$ cat src/rtl/gmsk_pkg.sv
// Shared GMSK processor definitions: timer state encoding, timer mode
// constants and default timer widths.
package gmsk_pkg;

  localparam int TIMER_WIDTH = 4;
  localparam int TIMER_PRE_W = 4;

  localparam logic MODE_ONESHOT  = 1'b0;
  localparam logic MODE_PERIODIC = 1'b1;

  typedef enum logic [1:0] {
    ST_IDLE  = 2'd0,
    ST_RUN   = 2'd1,
    ST_PAUSE = 2'd2,
    ST_DONE  = 2'd3
  } timer_state_e;

endpackage

$ cat src/rtl/timer_ctrl_if.sv
// Command/status bundle between a controller and timer_ctrl.
interface timer_ctrl_if
  import gmsk_pkg::*;
#(
  parameter int WIDTH = TIMER_WIDTH,
  parameter int PRE_W = TIMER_PRE_W
);
  logic             start;
  logic             stop;
  logic             hold;
  logic             mode;
  logic [WIDTH-1:0] period;
  logic [PRE_W-1:0] prescale;
  logic [WIDTH-1:0] count;
  logic             busy;
  logic             done;
  logic             expire;

  modport master (
    output start, stop, hold, mode, period, prescale,
    input  count, busy, done, expire
  );

  modport slave (
    input  start, stop, hold, mode, period, prescale,
    output count, busy, done, expire
  );
endinterface

$ cat src/rtl/timer_ctrl_up_counter_en.sv
// W-bit up-counter with synchronous clear (wins over enable) and a
// compare-against-terminal output.
module up_counter_en #(
  parameter int W = 4
) (
  input  logic         clk,
  input  logic         rst,
  input  logic         clr,
  input  logic         en,
  input  logic [W-1:0] term,
  output logic [W-1:0] cnt,
  output logic         at_term
);
  logic [W-1:0] cnt_d, cnt_q;

  always_comb begin
    cnt_d = cnt_q;
    if (clr)     cnt_d = '0;
    else if (en) cnt_d = cnt_q + W'(1);
  end

  always_ff @(posedge clk) begin
    if (rst) cnt_q <= '0;
    else     cnt_q <= cnt_d;
  end

  assign cnt     = cnt_q;
  assign at_term = (cnt_q == term);
endmodule

$ cat src/rtl/timer_ctrl.sv
// Programmable timer: prescaled up-counter with one-shot/periodic modes,
// start/stop/hold sequencing and a registered one-cycle expire pulse.
module timer_ctrl
  import gmsk_pkg::*;
#(
  parameter int WIDTH = TIMER_WIDTH,
  parameter int PRE_W = TIMER_PRE_W
) (
  input  logic         clk,
  input  logic         rst,
  timer_ctrl_if.slave  bus
);
  timer_state_e     state_d, state_q;
  logic [WIDTH-1:0] period_d, period_q;
  logic [PRE_W-1:0] prescale_d, prescale_q;
  logic             mode_d, mode_q;
  logic             expire_d, expire_q;

  logic             tick;
  logic             cnt_clr, cnt_en, cnt_term;
  logic             pre_clr, pre_en, pre_term;
  logic [WIDTH-1:0] count;
  logic [PRE_W-1:0] pre_cnt_unused;

  up_counter_en #(.W(WIDTH)) u_count (
    .clk     (clk),
    .rst     (rst),
    .clr     (cnt_clr),
    .en      (cnt_en),
    .term    (period_q),
    .cnt     (count),
    .at_term (cnt_term)
  );

  up_counter_en #(.W(PRE_W)) u_prescale (
    .clk     (clk),
    .rst     (rst),
    .clr     (pre_clr),
    .en      (pre_en),
    .term    (prescale_q),
    .cnt     (pre_cnt_unused),
    .at_term (pre_term)
  );

  // Priority: stop > start > hold. stop/start also swallow any terminal tick.
  always_comb begin
    state_d    = state_q;
    period_d   = period_q;
    prescale_d = prescale_q;
    mode_d     = mode_q;
    expire_d   = 1'b0;
    cnt_clr    = 1'b0;
    cnt_en     = 1'b0;
    pre_clr    = 1'b0;
    pre_en     = 1'b0;
    tick       = (state_q == ST_RUN) && !bus.hold && pre_term;

    if (bus.stop) begin
      state_d = ST_IDLE;
      cnt_clr = 1'b1;
      pre_clr = 1'b1;
    end else if (bus.start) begin
      state_d    = ST_RUN;
      period_d   = bus.period;
      prescale_d = bus.prescale;
      mode_d     = bus.mode;
      cnt_clr    = 1'b1;
      pre_clr    = 1'b1;
    end else begin
      case (state_q)
        ST_RUN: begin
          if (bus.hold) begin
            state_d = ST_PAUSE;
          end else if (tick) begin
            pre_clr = 1'b1;
            if (cnt_term) begin
              expire_d = 1'b1;
              if (mode_q == MODE_PERIODIC) cnt_clr = 1'b1;
              else                         state_d = ST_DONE;
            end else begin
              cnt_en = 1'b1;
            end
          end else begin
            pre_en = 1'b1;
          end
        end
        ST_PAUSE: if (!bus.hold) state_d = ST_RUN;
        default: ;
      endcase
    end
  end

  always_ff @(posedge clk) begin
    if (rst) begin
      state_q    <= ST_IDLE;
      period_q   <= '0;
      prescale_q <= '0;
      mode_q     <= MODE_ONESHOT;
      expire_q   <= 1'b0;
    end else begin
      state_q    <= state_d;
      period_q   <= period_d;
      prescale_q <= prescale_d;
      mode_q     <= mode_d;
      expire_q   <= expire_d;
    end
  end

  assign bus.count  = count;
  assign bus.busy   = (state_q == ST_RUN) || (state_q == ST_PAUSE);
  assign bus.done   = (state_q == ST_DONE);
  assign bus.expire = expire_q;
endmodule

$ cat src/flat_wrapper.sv
// flat-port wrapper written by rule: the top's interface ports become plain ports
module timer_ctrl_flat import gmsk_pkg::*;
#(
  parameter int WIDTH = TIMER_WIDTH,
  parameter int PRE_W = TIMER_PRE_W
)
  (clk, rst, bus_start, bus_stop, bus_hold, bus_mode, bus_period, bus_prescale, bus_count, bus_busy, bus_done, bus_expire);
  timer_ctrl_if #(.WIDTH(WIDTH), .PRE_W(PRE_W)) bus_i ();
  input  logic clk;
  input  logic rst;
  input wire logic [$bits(bus_i.start)-1:0] bus_start;
  input wire logic [$bits(bus_i.stop)-1:0] bus_stop;
  input wire logic [$bits(bus_i.hold)-1:0] bus_hold;
  input wire logic [$bits(bus_i.mode)-1:0] bus_mode;
  input wire logic [$bits(bus_i.period)-1:0] bus_period;
  input wire logic [$bits(bus_i.prescale)-1:0] bus_prescale;
  output wire logic [$bits(bus_i.count)-1:0] bus_count;
  output wire logic [$bits(bus_i.busy)-1:0] bus_busy;
  output wire logic [$bits(bus_i.done)-1:0] bus_done;
  output wire logic [$bits(bus_i.expire)-1:0] bus_expire;
  assign bus_i.start = bus_start;
  assign bus_i.stop = bus_stop;
  assign bus_i.hold = bus_hold;
  assign bus_i.mode = bus_mode;
  assign bus_i.period = bus_period;
  assign bus_i.prescale = bus_prescale;
  assign bus_count = bus_i.count;
  assign bus_busy = bus_i.busy;
  assign bus_done = bus_i.done;
  assign bus_expire = bus_i.expire;
  timer_ctrl #(.WIDTH(WIDTH), .PRE_W(PRE_W)) u_core (.clk(clk), .rst(rst), .bus(bus_i));
endmodule
$ cat config.mk
export PLATFORM = ihp-sg13g2
export DESIGN_NAME = timer_ctrl_flat
export DESIGN_NICKNAME = d
export VERILOG_FILES = /design/src/rtl/gmsk_pkg.sv /design/src/rtl/timer_ctrl_if.sv /design/src/rtl/timer_ctrl_up_counter_en.sv /design/src/rtl/timer_ctrl.sv /design/src/flat_wrapper.sv
export SDC_FILE = /design/constraint.sdc
export NUM_CORES = 1
export LEC_CHECK = 0
export BUFFER_PORTS_ARGS = -buffer_cell sg13g2_buf_2
export CORE_MARGIN = 22
export CORE_UTILIZATION = 30
export DETAILED_ROUTE_END_ITERATION = 8
export MAX_ROUTING_LAYER = Metal4
export PLACE_DENSITY = 0.51
export SLEW_MARGIN = 20
export SYNTH_ARGS = -nofsm -noshare
export SYNTH_HDL_FRONTEND = slang
export SYNTH_SLANG_ARGS = --single-unit
$ cat constraint.sdc
create_clock -name clk -period 1.7 [get_ports clk]
set_input_delay 0.34 -clock clk [delete_from_list [all_inputs] [get_ports clk]]
set_output_delay 0.34 -clock clk [all_outputs]
set_load 0.01 [all_outputs]
# Word-level counts from Yosys, hierarchy flattened
# Index checks and enable logic that the tools add are counted.
dict set report totals {
  regBits 20
  in_bits 14
}
dict set report op_classes {
  addsub 2
  eq_ne 13
  mux 31
  n_bitwise 3
  reduce_logical 14
}
# operator n
set op_table {}
lappend op_table {{$mux W1} 25}
lappend op_table {{$mux W2} 5}
lappend op_table {{$reduce_and A5 Y1} 2}
lappend op_table {{$add A4 B1 Y4 const B} 2}
lappend op_table {{$eq A4 B4 Y1} 2}
lappend op_table {{$ne A4 B3 Y1 const B} 2}
lappend op_table {{$ne A3 B2 Y1 const B} 2}
lappend op_table {{$ne A3 B3 Y1 const B} 2}
lappend op_table {{$reduce_or A2 Y1} 3}
lappend op_table {{$reduce_or A6 Y1} 1}
lappend op_table {{$eq A2 B2 Y1 const B} 2}
lappend op_table {{$ne A4 B4 Y1 const B} 1}
lappend op_table {{$pmux W2 S2} 1}
lappend op_table {{$not A1 Y1} 3}
lappend op_table {{$reduce_bool A3 Y1} 1}
lappend op_table {{$reduce_or A3 Y1} 1}
lappend op_table {{$eq A2 B1 Y1 const B} 1}
lappend op_table {{$logic_and A1 B1 Y1} 2}
lappend op_table {{$ne A2 B2 Y1 const B} 1}
lappend op_table {{$reduce_and A2 Y1} 1}
lappend op_table {{$reduce_bool A2 Y1} 1}
lappend op_table {{$logic_not A1 Y1} 1}
lappend op_table {{$logic_or A1 B1 Y1} 1}

# Longest topological paths before layout
# Gate-level depths: netlist (run 1).
dict set report logic_depth {
  word_depth 9
  depth_mapped 6
}

# Cells and area by module
# From an unflattened synthesis (run 1), not the netlist that was laid out.
dict set report hier_totals {
  cells_unflattened 108
  area_unflattened_um2 1867.0
}
# mod instances cells_each area_per_inst_um2 seq_area_each_um2
set modules_own_cells {}
lappend modules_own_cells {timer_ctrl 1 66 1065.1 587.9}
lappend modules_own_cells {up_counter_en 2 21 401.0 196.0}

# Worst setup path before layout (run 1)
# Ideal clock, no wire load.
dict set report synth_path {
  path_type {input to register}
  from {input port bus_hold}
  to {register u_core.u_prescale.cnt_q[2], in the netlist u_core.u_prescale.cnt[2]}
  setup_ns 0.139
  arrival_time_ns 0.914
  required_ns 1.561
  setup_slack_ns 0.647
  path_stages 5
  n_path_buf 0
  path_cell_list {nor2b_1 -> nand2b_2 -> nor2b_2 -> nand4_1 -> a221oi_1}
}
dict set report synth_via {
  elab_chain_len 9
  word_cells_on_any_way 14
}
# element line_no
set synth_rtl {}
lappend synth_rtl {{from (decl)} flat_wrapper.sv:13} ;# input wire logic [$bits(bus_i.hold)-1:0] bus_hold;
lappend synth_rtl {{$logic_not A1 Y1} timer_ctrl.sv:56} ;# tick = (state_q == ST_RUN) && !bus.hold && pre_term;
lappend synth_rtl {{$logic_and A1 B1 Y1 (2 in series)} timer_ctrl.sv:56}
lappend synth_rtl {{$mux W1} timer_ctrl.sv:74} ;# end else if (tick) begin
lappend synth_rtl {{$mux W1} timer_ctrl.sv:72} ;# if (bus.hold) begin
lappend synth_rtl {{$mux W1} timer_ctrl.sv:70} ;# case (state_q)
lappend synth_rtl {{$mux W1} timer_ctrl.sv:62} ;# end else if (bus.start) begin
lappend synth_rtl {{$mux W1} timer_ctrl.sv:58} ;# if (bus.stop) begin
lappend synth_rtl {{$reduce_or A2 Y1 (no source line)} --}
lappend synth_rtl {{to (signal assigned)} timer_ctrl_up_counter_en.sv:24} ;# else cnt_q <= cnt_d;
lappend synth_rtl {{to (decl)} timer_ctrl_up_counter_en.sv:14} ;# logic [W-1:0] cnt_d, cnt_q;
# Several ways; a longest one is shown, not always the timed one.
# A chain may end at the register's enable or synchronous reset.

# Worst setup path after layout (run 1)
dict set report layout_path {
  from {register u_core.u_prescale.cnt_q[1], in the netlist u_core.u_prescale.cnt[1]}
  to {register u_core.u_count.cnt_q[3], in the netlist u_core.u_count.cnt[3]}
}
dict set report layout_via {
  elab_chain_len 8
  word_cells_on_any_way 13
}
# element line_no
set layout_rtl {}
lappend layout_rtl {{$eq A4 B4 Y1 (*)} timer_ctrl_up_counter_en.sv:28} ;# assign at_term = (cnt_q == term);
lappend layout_rtl {{$logic_and A1 B1 Y1 (*)} timer_ctrl.sv:56}
lappend layout_rtl {{$mux W1} timer_ctrl.sv:74}
lappend layout_rtl {{$mux W1} timer_ctrl.sv:72}
lappend layout_rtl {{$mux W1} timer_ctrl.sv:70}
lappend layout_rtl {{$mux W1} timer_ctrl.sv:62}
lappend layout_rtl {{$mux W1} timer_ctrl.sv:58}
lappend layout_rtl {{$reduce_or A2 Y1 (no source line)} --}
lappend layout_rtl {{to (signal assigned)} timer_ctrl_up_counter_en.sv:24}
lappend layout_rtl {{to (decl)} timer_ctrl_up_counter_en.sv:14}
# Mark *: on every way between the ends. The rest lies on a longest branch, timed or not.

==> run summary, run 1 <==
Top FF cell, synth -> dfrbpq_1
DRT iter0 DRCs -> 43
# DRC -> 0
Die X -> 125 µm
TritonCTS clock tree -> done
Slew HR -> 81.3%
TritonCTS Sinks -> 20
Placed Area -> 2290 µm²
# IOs -> 21
Post-CTS Hold Buffers -> 0
Vias per cell -> 5.54
GPL Wtd Cong -> 0.602
Length of the first detailed-routing pass in iterations -> 4
Setup Skew -> 6.02 ps
Worst endpoint required time -> 1770 ps
Metal3 wire length -> 1580 µm
Avg Cell Area, Syn -> 16.1 µm²
Area Overhead vs Synth -> 20.7%
Initial antenna violation count -> 0
Final Hold Viols -> 0
Grt ovf -> 0
IO Port Bufs -> 20
Slew @ Worst Pin -> 469 ps
Vias in the first global route -> 965
Post-CTS setup buffers -> 0
Finished Layout Cells -> 169
First-pass GRT wire length -> 5870 µm
Period utilisation layout -> 71.5%
Synth cell types -> 26
Worst Setup Path Type -> flip-flop to flip-flop
Nature of the critical path endpoint -> flip-flop
Largest net degree at the start of global routing -> 9
Metal4 WL -> 76 µm
N_diodes -> 0
Starting density of the core -> 30.6%
Crit start category -> flip-flop
Die Footprint -> 15,600 µm²
Number of instances in the placed design -> 164
VDD IR max -> 4160 µV
Via count -> 937
Clock tree buffer depth -> 2
Final Setup Violations -> 0
Slew Limit Fails -> 0
Maxcap violations -> 0
FF+latch count, synth -> 20
Reg clk slew, reported paths -> 40 ps
HP Class -> primary input to flip-flop
Die Y -> 125 µm
H-tree levels -> 2
Syn Inst Count -> 122
LEAKAGE -> 255 nW
Drt total wl -> 3530 µm
Reg-to-reg critical path startpoint -> u_core.u_prescale.cnt[1]
Top cell type's share of synthesized area -> 50.0%
Antenna viol nets, final -> 0
CTS root buffer -> buf_4
Fraction of layout cells with a size suffix above 1 -> 17.2%
CTS resizes -> 0
Synth Warn # -> 1
WP data arrival -> 1280 ps
Nets@finish -> 185
Post-Route Utilization -> 37.0%
Sequential share of the synthesized area -> 50.0%
# rows -> 21
Skew-Pair Late Insertion Delay -> 190 ps
Hpwl dp -> 2820 µm
Clock buffer count from CTS -> 5
TAP cells -> 0
Outcome -> finished, final reports clean
Top cells by area, synth -> dfrbpq_1, nand2_1, xnor2_1, a21oi_1, o21ai_1
Crit path time final -> 1220 ps
Crit path launch -> u_core.u_prescale.cnt[1]
Core area -> 6400 µm²
Most frequent cells after synthesis -> nand2_1, dfrbpq_1, a21oi_1
Max-fanout violation count -> 0
Power Dens Cells -> 393 nW/µm²
Metal2 Routed Length -> 1870 µm
Post-route cell area -> 2370 µm²
GRT Util Overall -> 4.77%
Dominant cell type by area after synthesis -> dfrbpq_1
RSZ-0062 raised after global routing -> no
Fin Setup TNS -> 0 ps
Fmax -> 822 MHz
Max Fanout on Critical Path -> 7
Reg2reg setup slack -> 480 ps
Most frequent cell after synthesis -> nand2_1
Hold Startpoint -> rst
WL per Instance -> 20.9 µm
Synth Cell Area -> 1960 µm²
[final cells by class]
type	count	area (µm²)
fill	432	4040
sequential	20	980
multi-input combinational	98	945
timing repair buffer	25	218
tie	20	145
clock buffer	5	72.6
inverter	1	5.44
[per-layer routing]
metal / vias up / part of all wire (%) / global-route usage, %
Metal1: 516 / - / -
Metal4: 0 / 2.2 / 0
Metal2: 395 / 53 / 8.67
Metal3: 26 / 45 / 5.43
Metal5: - / 0 / -
[critical path, stage by stage (launching register included)]
cell and delay (ps):
dfrbpq_1 250, xnor2_1 120, nand4_1 320, or2_1 220, nor2_2 110, o21ai_1 80
[placed cells by master, fill, tap and decap left out]
cell | synthesis | routed
nor3_1 | 6 | 6
a21o_1 | 1 | 1
dfrbpq_1 | 20 | 20
nand2_1 | 24 | 24
a221oi_1 | 1 | 1
nand3b_1 | 3 | 3
nor4_1 | 3 | 3
o21ai_1 | 10 | 10
nor2_1 | 3 | 3
nor2b_2 | 1 | 1
or2_1 | 1 | 1
nand2b_2 | 1 | 1
mux2_1 | 1 | 1
xnor2_1 | 8 | 8
buf_4 | 1 | 5
nand3_1 | 3 | 3
buf_2 | 0 | 20
nor2b_1 | 4 | 4
xor2_1 | 1 | 1
buf_1 | 1 | 5
a21oi_1 | 11 | 11
nand4_1 | 5 | 5
and2_1 | 6 | 6
nand2b_1 | 3 | 3
tiehi | 1 | 20
inv_1 | 1 | 1
nor2_2 | 2 | 2
[cells by family after synthesis]
kind of cell	share of synthesized area, %
simple gates	29.5
compound gates	11.1
flops	50.0
xor+xnor	6.67
buf+inv	1.39
mux	0.926
other cells	0.370
[power by group]
part / internal, mW / switching (mW)
Combinational: 0.0279 / 0.0373
Sequential: 0.648 / 0.00464
Clock: 0.108 / 0.104
Total: 0.784 / 0.146
[path summary, 6_finish.rpt]
kind	to	depth (start not counted)
max	u_core.u_count.cnt[3]	5
min	u_core.mode_q	2
max reg2reg	u_core.u_count.cnt[3]	5
min reg2reg	u_core.period_q[1]	2
[registers in the layout, summed over array words and instances (netlist names)]
signal / flops
u_core.u_count.cnt: 4
u_core.mode_q: 1
u_core.prescale_q: 4
u_core.u_prescale.cnt: 4
u_core.bus.expire: 1
u_core.period_q: 4
u_core.state_q: 2
[stage by stage]
stage | hold WS (ps) | setup slack (ps) | power, mW
after global routing | 288 | 390 | 0.973
after floorplan | 284 | 647 | 0.703
after detailed placement | 300 | 421 | 0.725
after global placement | 300 | 479 | 0.724
final | 295 | 484 | 0.930
after CTS | 292 | 491 | 0.942
No activity file was read; power rests on OpenSTA's default activity.
==> run 2, diff against run 1 <==
ABC_AREA = 1   (was not set)
clock period = 1.2 ns   (was 1.7 ns; I/O delays follow)
==> run 2 against run 1 <==
Register-to-register slack got worse by 350 ps; core utilization rose by 0.82 points; largest power group unchanged; clock skew down 2.7 ps; worst hold slack worse by 110 ps; via count shrank 4.8%; sequential power increased by 43%; synthesized cell count grew 8.2%; final area rose by 2.8%; critical path depth rose by 1; clock power grew 38%; sequential share of layout area down 1.1 points; count of clock-buffer cells in the layout did not move.
==> run summary, run 2 <==
Largest family of logic cells by synthesized area -> simple AND/OR/NAND/NOR gates
Finished Layout Cells -> 181
Via count -> 892
RSZ-0062 raised after global routing -> no
WL per Instance -> 18.7 µm
# rows -> 21
Worst Setup Path Type -> flip-flop to flip-flop
Multiplexer share of the synthesized area -> 0%
Pre-CTS WS -> 99.1 ps
VDD IR max -> 3710 µV
Hpwl dp -> 2810 µm
Commonest non-fill, non-tap cells in the layout -> buf_2, dfrbpq_1, tiehi, nand2_1, inv_1
TAP cells -> 0
Reg clk slew, reported paths -> 40 ps
Sequential share of the synthesized area -> 49.2%
H-tree levels -> 2
Vias in the first global route -> 997
Synth Warn # -> 1
CTS root buffer -> buf_4
Core area -> 6440 µm²
Reg-to-reg critical path startpoint -> u_core.state_q[0]
Die Y -> 125 µm
R2r endpoint -> u_core.u_count.cnt[3]
Skew-Pair Late Insertion Delay -> 180 ps
Starting density of the core -> 30.9%
Synth cell types -> 17
Reg2reg setup slack -> 140 ps
# IOs -> 21
Power Dens Cells -> 544 nW/µm²
Worst endpoint required time -> 1250 ps
Max Fanout on Critical Path -> 5
Maxcap violations -> 0
Most frequent cell after synthesis -> dfrbpq_1
Post-route cell area -> 2430 µm²
Post-Route Utilization -> 37.8%
XOR/XNOR share of the synthesized area -> 11.7%
HP Class -> primary input to flip-flop
Post-CTS setup buffers -> 0
Initial antenna violation count -> 0
DRT iter0 DRCs -> 22
GPL Wtd Cong -> 0.640
Area Overhead vs Synth -> 22.1%
Hold slack -> 183 ps
Fin Setup TNS -> 0 ps
Avg Cell Area, Syn -> 15.1 µm²
Drt total wl -> 3380 µm
Nets@finish -> 197
Outcome -> finished, final reports clean
Post-route setup slack -> 138 ps
Fraction of layout cells with a size suffix above 1 -> 18.2%
R2R depth -> 6
Crit start category -> flip-flop
LEAKAGE -> 254 nW
N_diodes -> 0
Setup Skew -> 3.35 ps
Crit path capture -> u_core.u_count.cnt[3]
Nature of the critical path endpoint -> flip-flop
IO Port Bufs -> 20
Placed Area -> 2360 µm²
Antenna viol nets, final -> 0
Fmax -> 942 MHz
Period utilisation layout -> 88.5%
WP data arrival -> 1110 ps
Dominant cell type by area after synthesis -> dfrbpq_1
Synth Cell Area -> 1990 µm²
Max-fanout violation count -> 0
Clock tree buffer depth -> 2
Top cell type's share of synthesized area -> 49.2%
CTS resizes -> 0
Die Footprint -> 15,700 µm²
First-pass GRT wire length -> 5740 µm
Top cells by area, synth -> dfrbpq_1, xnor2_1, a21oi_1, nand2_1, inv_1
Length of the first detailed-routing pass in iterations -> 4
Grt ovf -> 0
Top FF cell, synth -> dfrbpq_1
Slew @ Worst Pin -> 336 ps
Clock buffer count from CTS -> 5
GRT Util Overall -> 4.53%
Most frequent cells after synthesis -> dfrbpq_1, inv_1, nand2_1
Design Power -> 1.32 mW
Die X -> 125 µm
Crit path launch -> u_core.state_q[0]
Slew HR -> 86.6%
Final Hold Viols -> 0
TritonCTS clock tree -> done
Post-CTS Hold Buffers -> 0
Compound-gate portion of the synthesized area -> 12.8%
Crit path time final -> 1060 ps
TritonCTS Sinks -> 20
Syn Inst Count -> 132
Vias per cell -> 4.93
Post-synthesis simple-gate area fraction -> 19.4%
# DRC -> 0
Slew Limit Fails -> 0
Largest net degree at the start of global routing -> 9
Final Setup Violations -> 0
Number of instances in the placed design -> 176
FF+latch count, synth -> 20
run 2: cell families (layout without fill, tap and decap cells):
| group | count (synthesis) | count (layout) |
|---|---|---|
| buffers and inverters | 22 | 52 |
| AOI/OAI and AO/OA | 28 | 28 |
| xor gates and xnor gates | 16 | 16 |
| and+or+nand+nor | 45 | 45 |
| other | 1 | 20 |
| DFF | 20 | 20 |
run 2: worst min path at each step:
stage	from	slack [ps]	depth (start not counted)	endpoint
floorplan	bus_stop	300	1	u_core.state_q[0]
global placement	u_core.u_prescale.cnt[3]	330	2	u_core.u_prescale.cnt[3]
detailed placement	u_core.period_q[3]	340	2	u_core.period_q[3]
CTS	rst	170	2	u_core.state_q[0]
global route	rst	170	2	u_core.state_q[0]
finish	rst	180	2	u_core.state_q[0]
run 2: metal layers:
layer | vias to the layer above | wire length, µm | share of wire [%] | GRT usage, %
Metal2 | 368 | 1720 | 51 | 7.75
Metal4 | 0 | 2 | 0.059 | 0
Metal3 | 2 | 1660 | 49 | 5.51
Metal5 | - | 0 | 0 | -
Metal1 | 522 | - | - | -
run 2: area by class of cell:
type                       instances  area (µm²)
clock buffer                       5        72.6
tie                               20         145
fill                             437        4010
timing repair buffer              27         249
inverter                          20         114
sequential                        20         980
multi-input combinational         89         873
run 2: where the power goes:
| group | total, mW | switching (mW) | internal (mW) |
|---|---|---|---|
| Clock | 0.293 | 0.140 | 0.153 |
| Sequential | 0.934 | 0.00969 | 0.925 |
| Combinational | 0.0956 | 0.0572 | 0.0384 |
run 2: worst max-delay path, stage by stage (launching register included):
cell	delay [ps]
dfrbpq_1	250
inv_4	50
nor3_2	80
nand2_1	100
nor3_2	210
nand3_1	120
a21oi_1	120
==> run 3, diff against run 2 <==
CTS_CLUSTER_DIAMETER = 60   (was not set)
SETUP_SLACK_MARGIN = 0.05   (was not set)
clock period = 1.3 ns   (was 1.2 ns; I/O delays follow)
==> run 3 against run 2 <==
Global-route usage increased by 0.054 points; critical path depth rose by 1; worst hold slack better by 12 ps; power down 7.5%; core utilization down 0.34 points.
==> run summary, run 3 (synthesis gave the netlist of run 2 again) <==
Nature of the critical path endpoint -> flip-flop
Antenna viol nets, final -> 0
DRT iter0 DRCs -> 39
CTS root buffer -> buf_4
WP data arrival -> 1120 ps
Crit path time final -> 1050 ps
CTS resizes -> 0
Finished Layout Cells -> 178
Slew HR -> 85.7%
Core area -> 6440 µm²
Max Fanout on Critical Path -> 5
H-tree levels -> 2
VDD IR max -> 4660 µV
Worst endpoint required time -> 1370 ps
Post-route setup slack -> 250 ps
Hpwl dp -> 2780 µm
GPL Wtd Cong -> 0.632
TritonCTS clock tree -> done
Worst Setup Path Type -> flip-flop to flip-flop
Slew Limit Fails -> 0
Length of the first detailed-routing pass in iterations -> 4
IO Port Bufs -> 20
# IOs -> 21
Fin Setup TNS -> 0 ps
Pre-CTS WS -> 181 ps
Post-CTS Hold Buffers -> 0
Skew-Pair Late Insertion Delay -> 190 ps
Reg clk slew, reported paths -> 40 ps
Vias in the first global route -> 981
Die Y -> 125 µm
Maxcap violations -> 0
Max-fanout violation count -> 0
Clock tree buffer depth -> 2
Hold Path Depth -> 2
R2R depth -> 7
Post-CTS setup buffers -> 0
Period utilisation layout -> 80.8%
WL per Instance -> 19.1 µm
Commonest non-fill, non-tap cells in the layout -> buf_2, dfrbpq_1, tiehi, nand2_1, inv_1
GRT Util Overall -> 4.58%
# rows -> 21
Placed Area -> 2340 µm²
TritonCTS Sinks -> 20
Initial antenna violation count -> 0
LEAKAGE -> 254 nW
Grt ovf -> 0
First-pass GRT wire length -> 5690 µm
Area Overhead vs Synth -> 21.0%
Drt total wl -> 3400 µm
Power Dens Cells -> 508 nW/µm²
RSZ-0062 raised after global routing -> no
Fraction of layout cells with a size suffix above 1 -> 18.5%
Crit start category -> flip-flop
# DRC -> 0
HP Class -> primary input to flip-flop
Nets@finish -> 194
Clock buffer count from CTS -> 5
Number of instances in the placed design -> 173
Die Footprint -> 15,700 µm²
Via count -> 889
Largest net degree at the start of global routing -> 9
Filler instances -> 439
Outcome -> finished, final reports clean
Starting density of the core -> 30.9%
Post-route cell area -> 2410 µm²
Fmax -> 952 MHz
Slew @ Worst Pin -> 358 ps
Final Setup Violations -> 0
TAP cells -> 0
Final Hold Viols -> 0
N_diodes -> 0
Die X -> 125 µm
Vias per cell -> 4.99
Setup Skew -> 4.24 ps
## run 3: metrics by stage
step	hold slack (ps)	utilization [%]	total power [mW]
4_1_cts	188	37.4	1.24
3_3_place_gp	331	36.3	0.958
5_1_grt	176	37.4	1.27
3_5_place_dp	332	36.3	0.960
6_report	195	37.4	1.22
2_1_floorplan	306	-	0.926
## run 3: path summary, 6_finish.rpt
path	slack, ps	startpoint	to
max	250	u_core.state_q[0]	u_core.u_count.cnt[3]
min	200	rst	u_core.state_q[0]
max reg2reg	250	u_core.state_q[0]	u_core.u_count.cnt[3]
min reg2reg	340	u_core.u_prescale.cnt[3]	u_core.u_prescale.cnt[3]
## run 3: cell type report
cell class | instances | area [µm²] | area share [%]
inverter | 20 | 114 | 4.74
tie | 20 | 145 | 6.02
sequential | 20 | 980 | 40.6
clock buffer | 5 | 72.6 | 3.01
multi-input combinational | 89 | 873 | 36.2
timing repair buffer | 24 | 227 | 9.41
## run 3: report_power, final
part           internal (mW)  switching (mW)
sequential             0.853         0.00903
clock                  0.141           0.132
combinational         0.0350          0.0533
total                   1.03           0.195
## run 3: metal layers
| metal | up-vias | part of all wire, % | global-route usage [%] | wire (µm) |
|---|---|---|---|---|
| Metal5 | - | 0 | - | 0 |
| Metal4 | 0 | 0.38 | 0 | 13 |
| Metal3 | 2 | 48 | 5.35 | 1620 |
| Metal2 | 375 | 52 | 8.14 | 1760 |
| Metal1 | 512 | - | - | - |
## run 3: worst max-delay path, cell delays in order, from the launching register on
cell	delay [ps]
dfrbpq_1	250
inv_4	50
nor3_2	80
nand2_1	100
nor3_2	200
nand2_2	110
nand2_1	60
a21oi_1	70
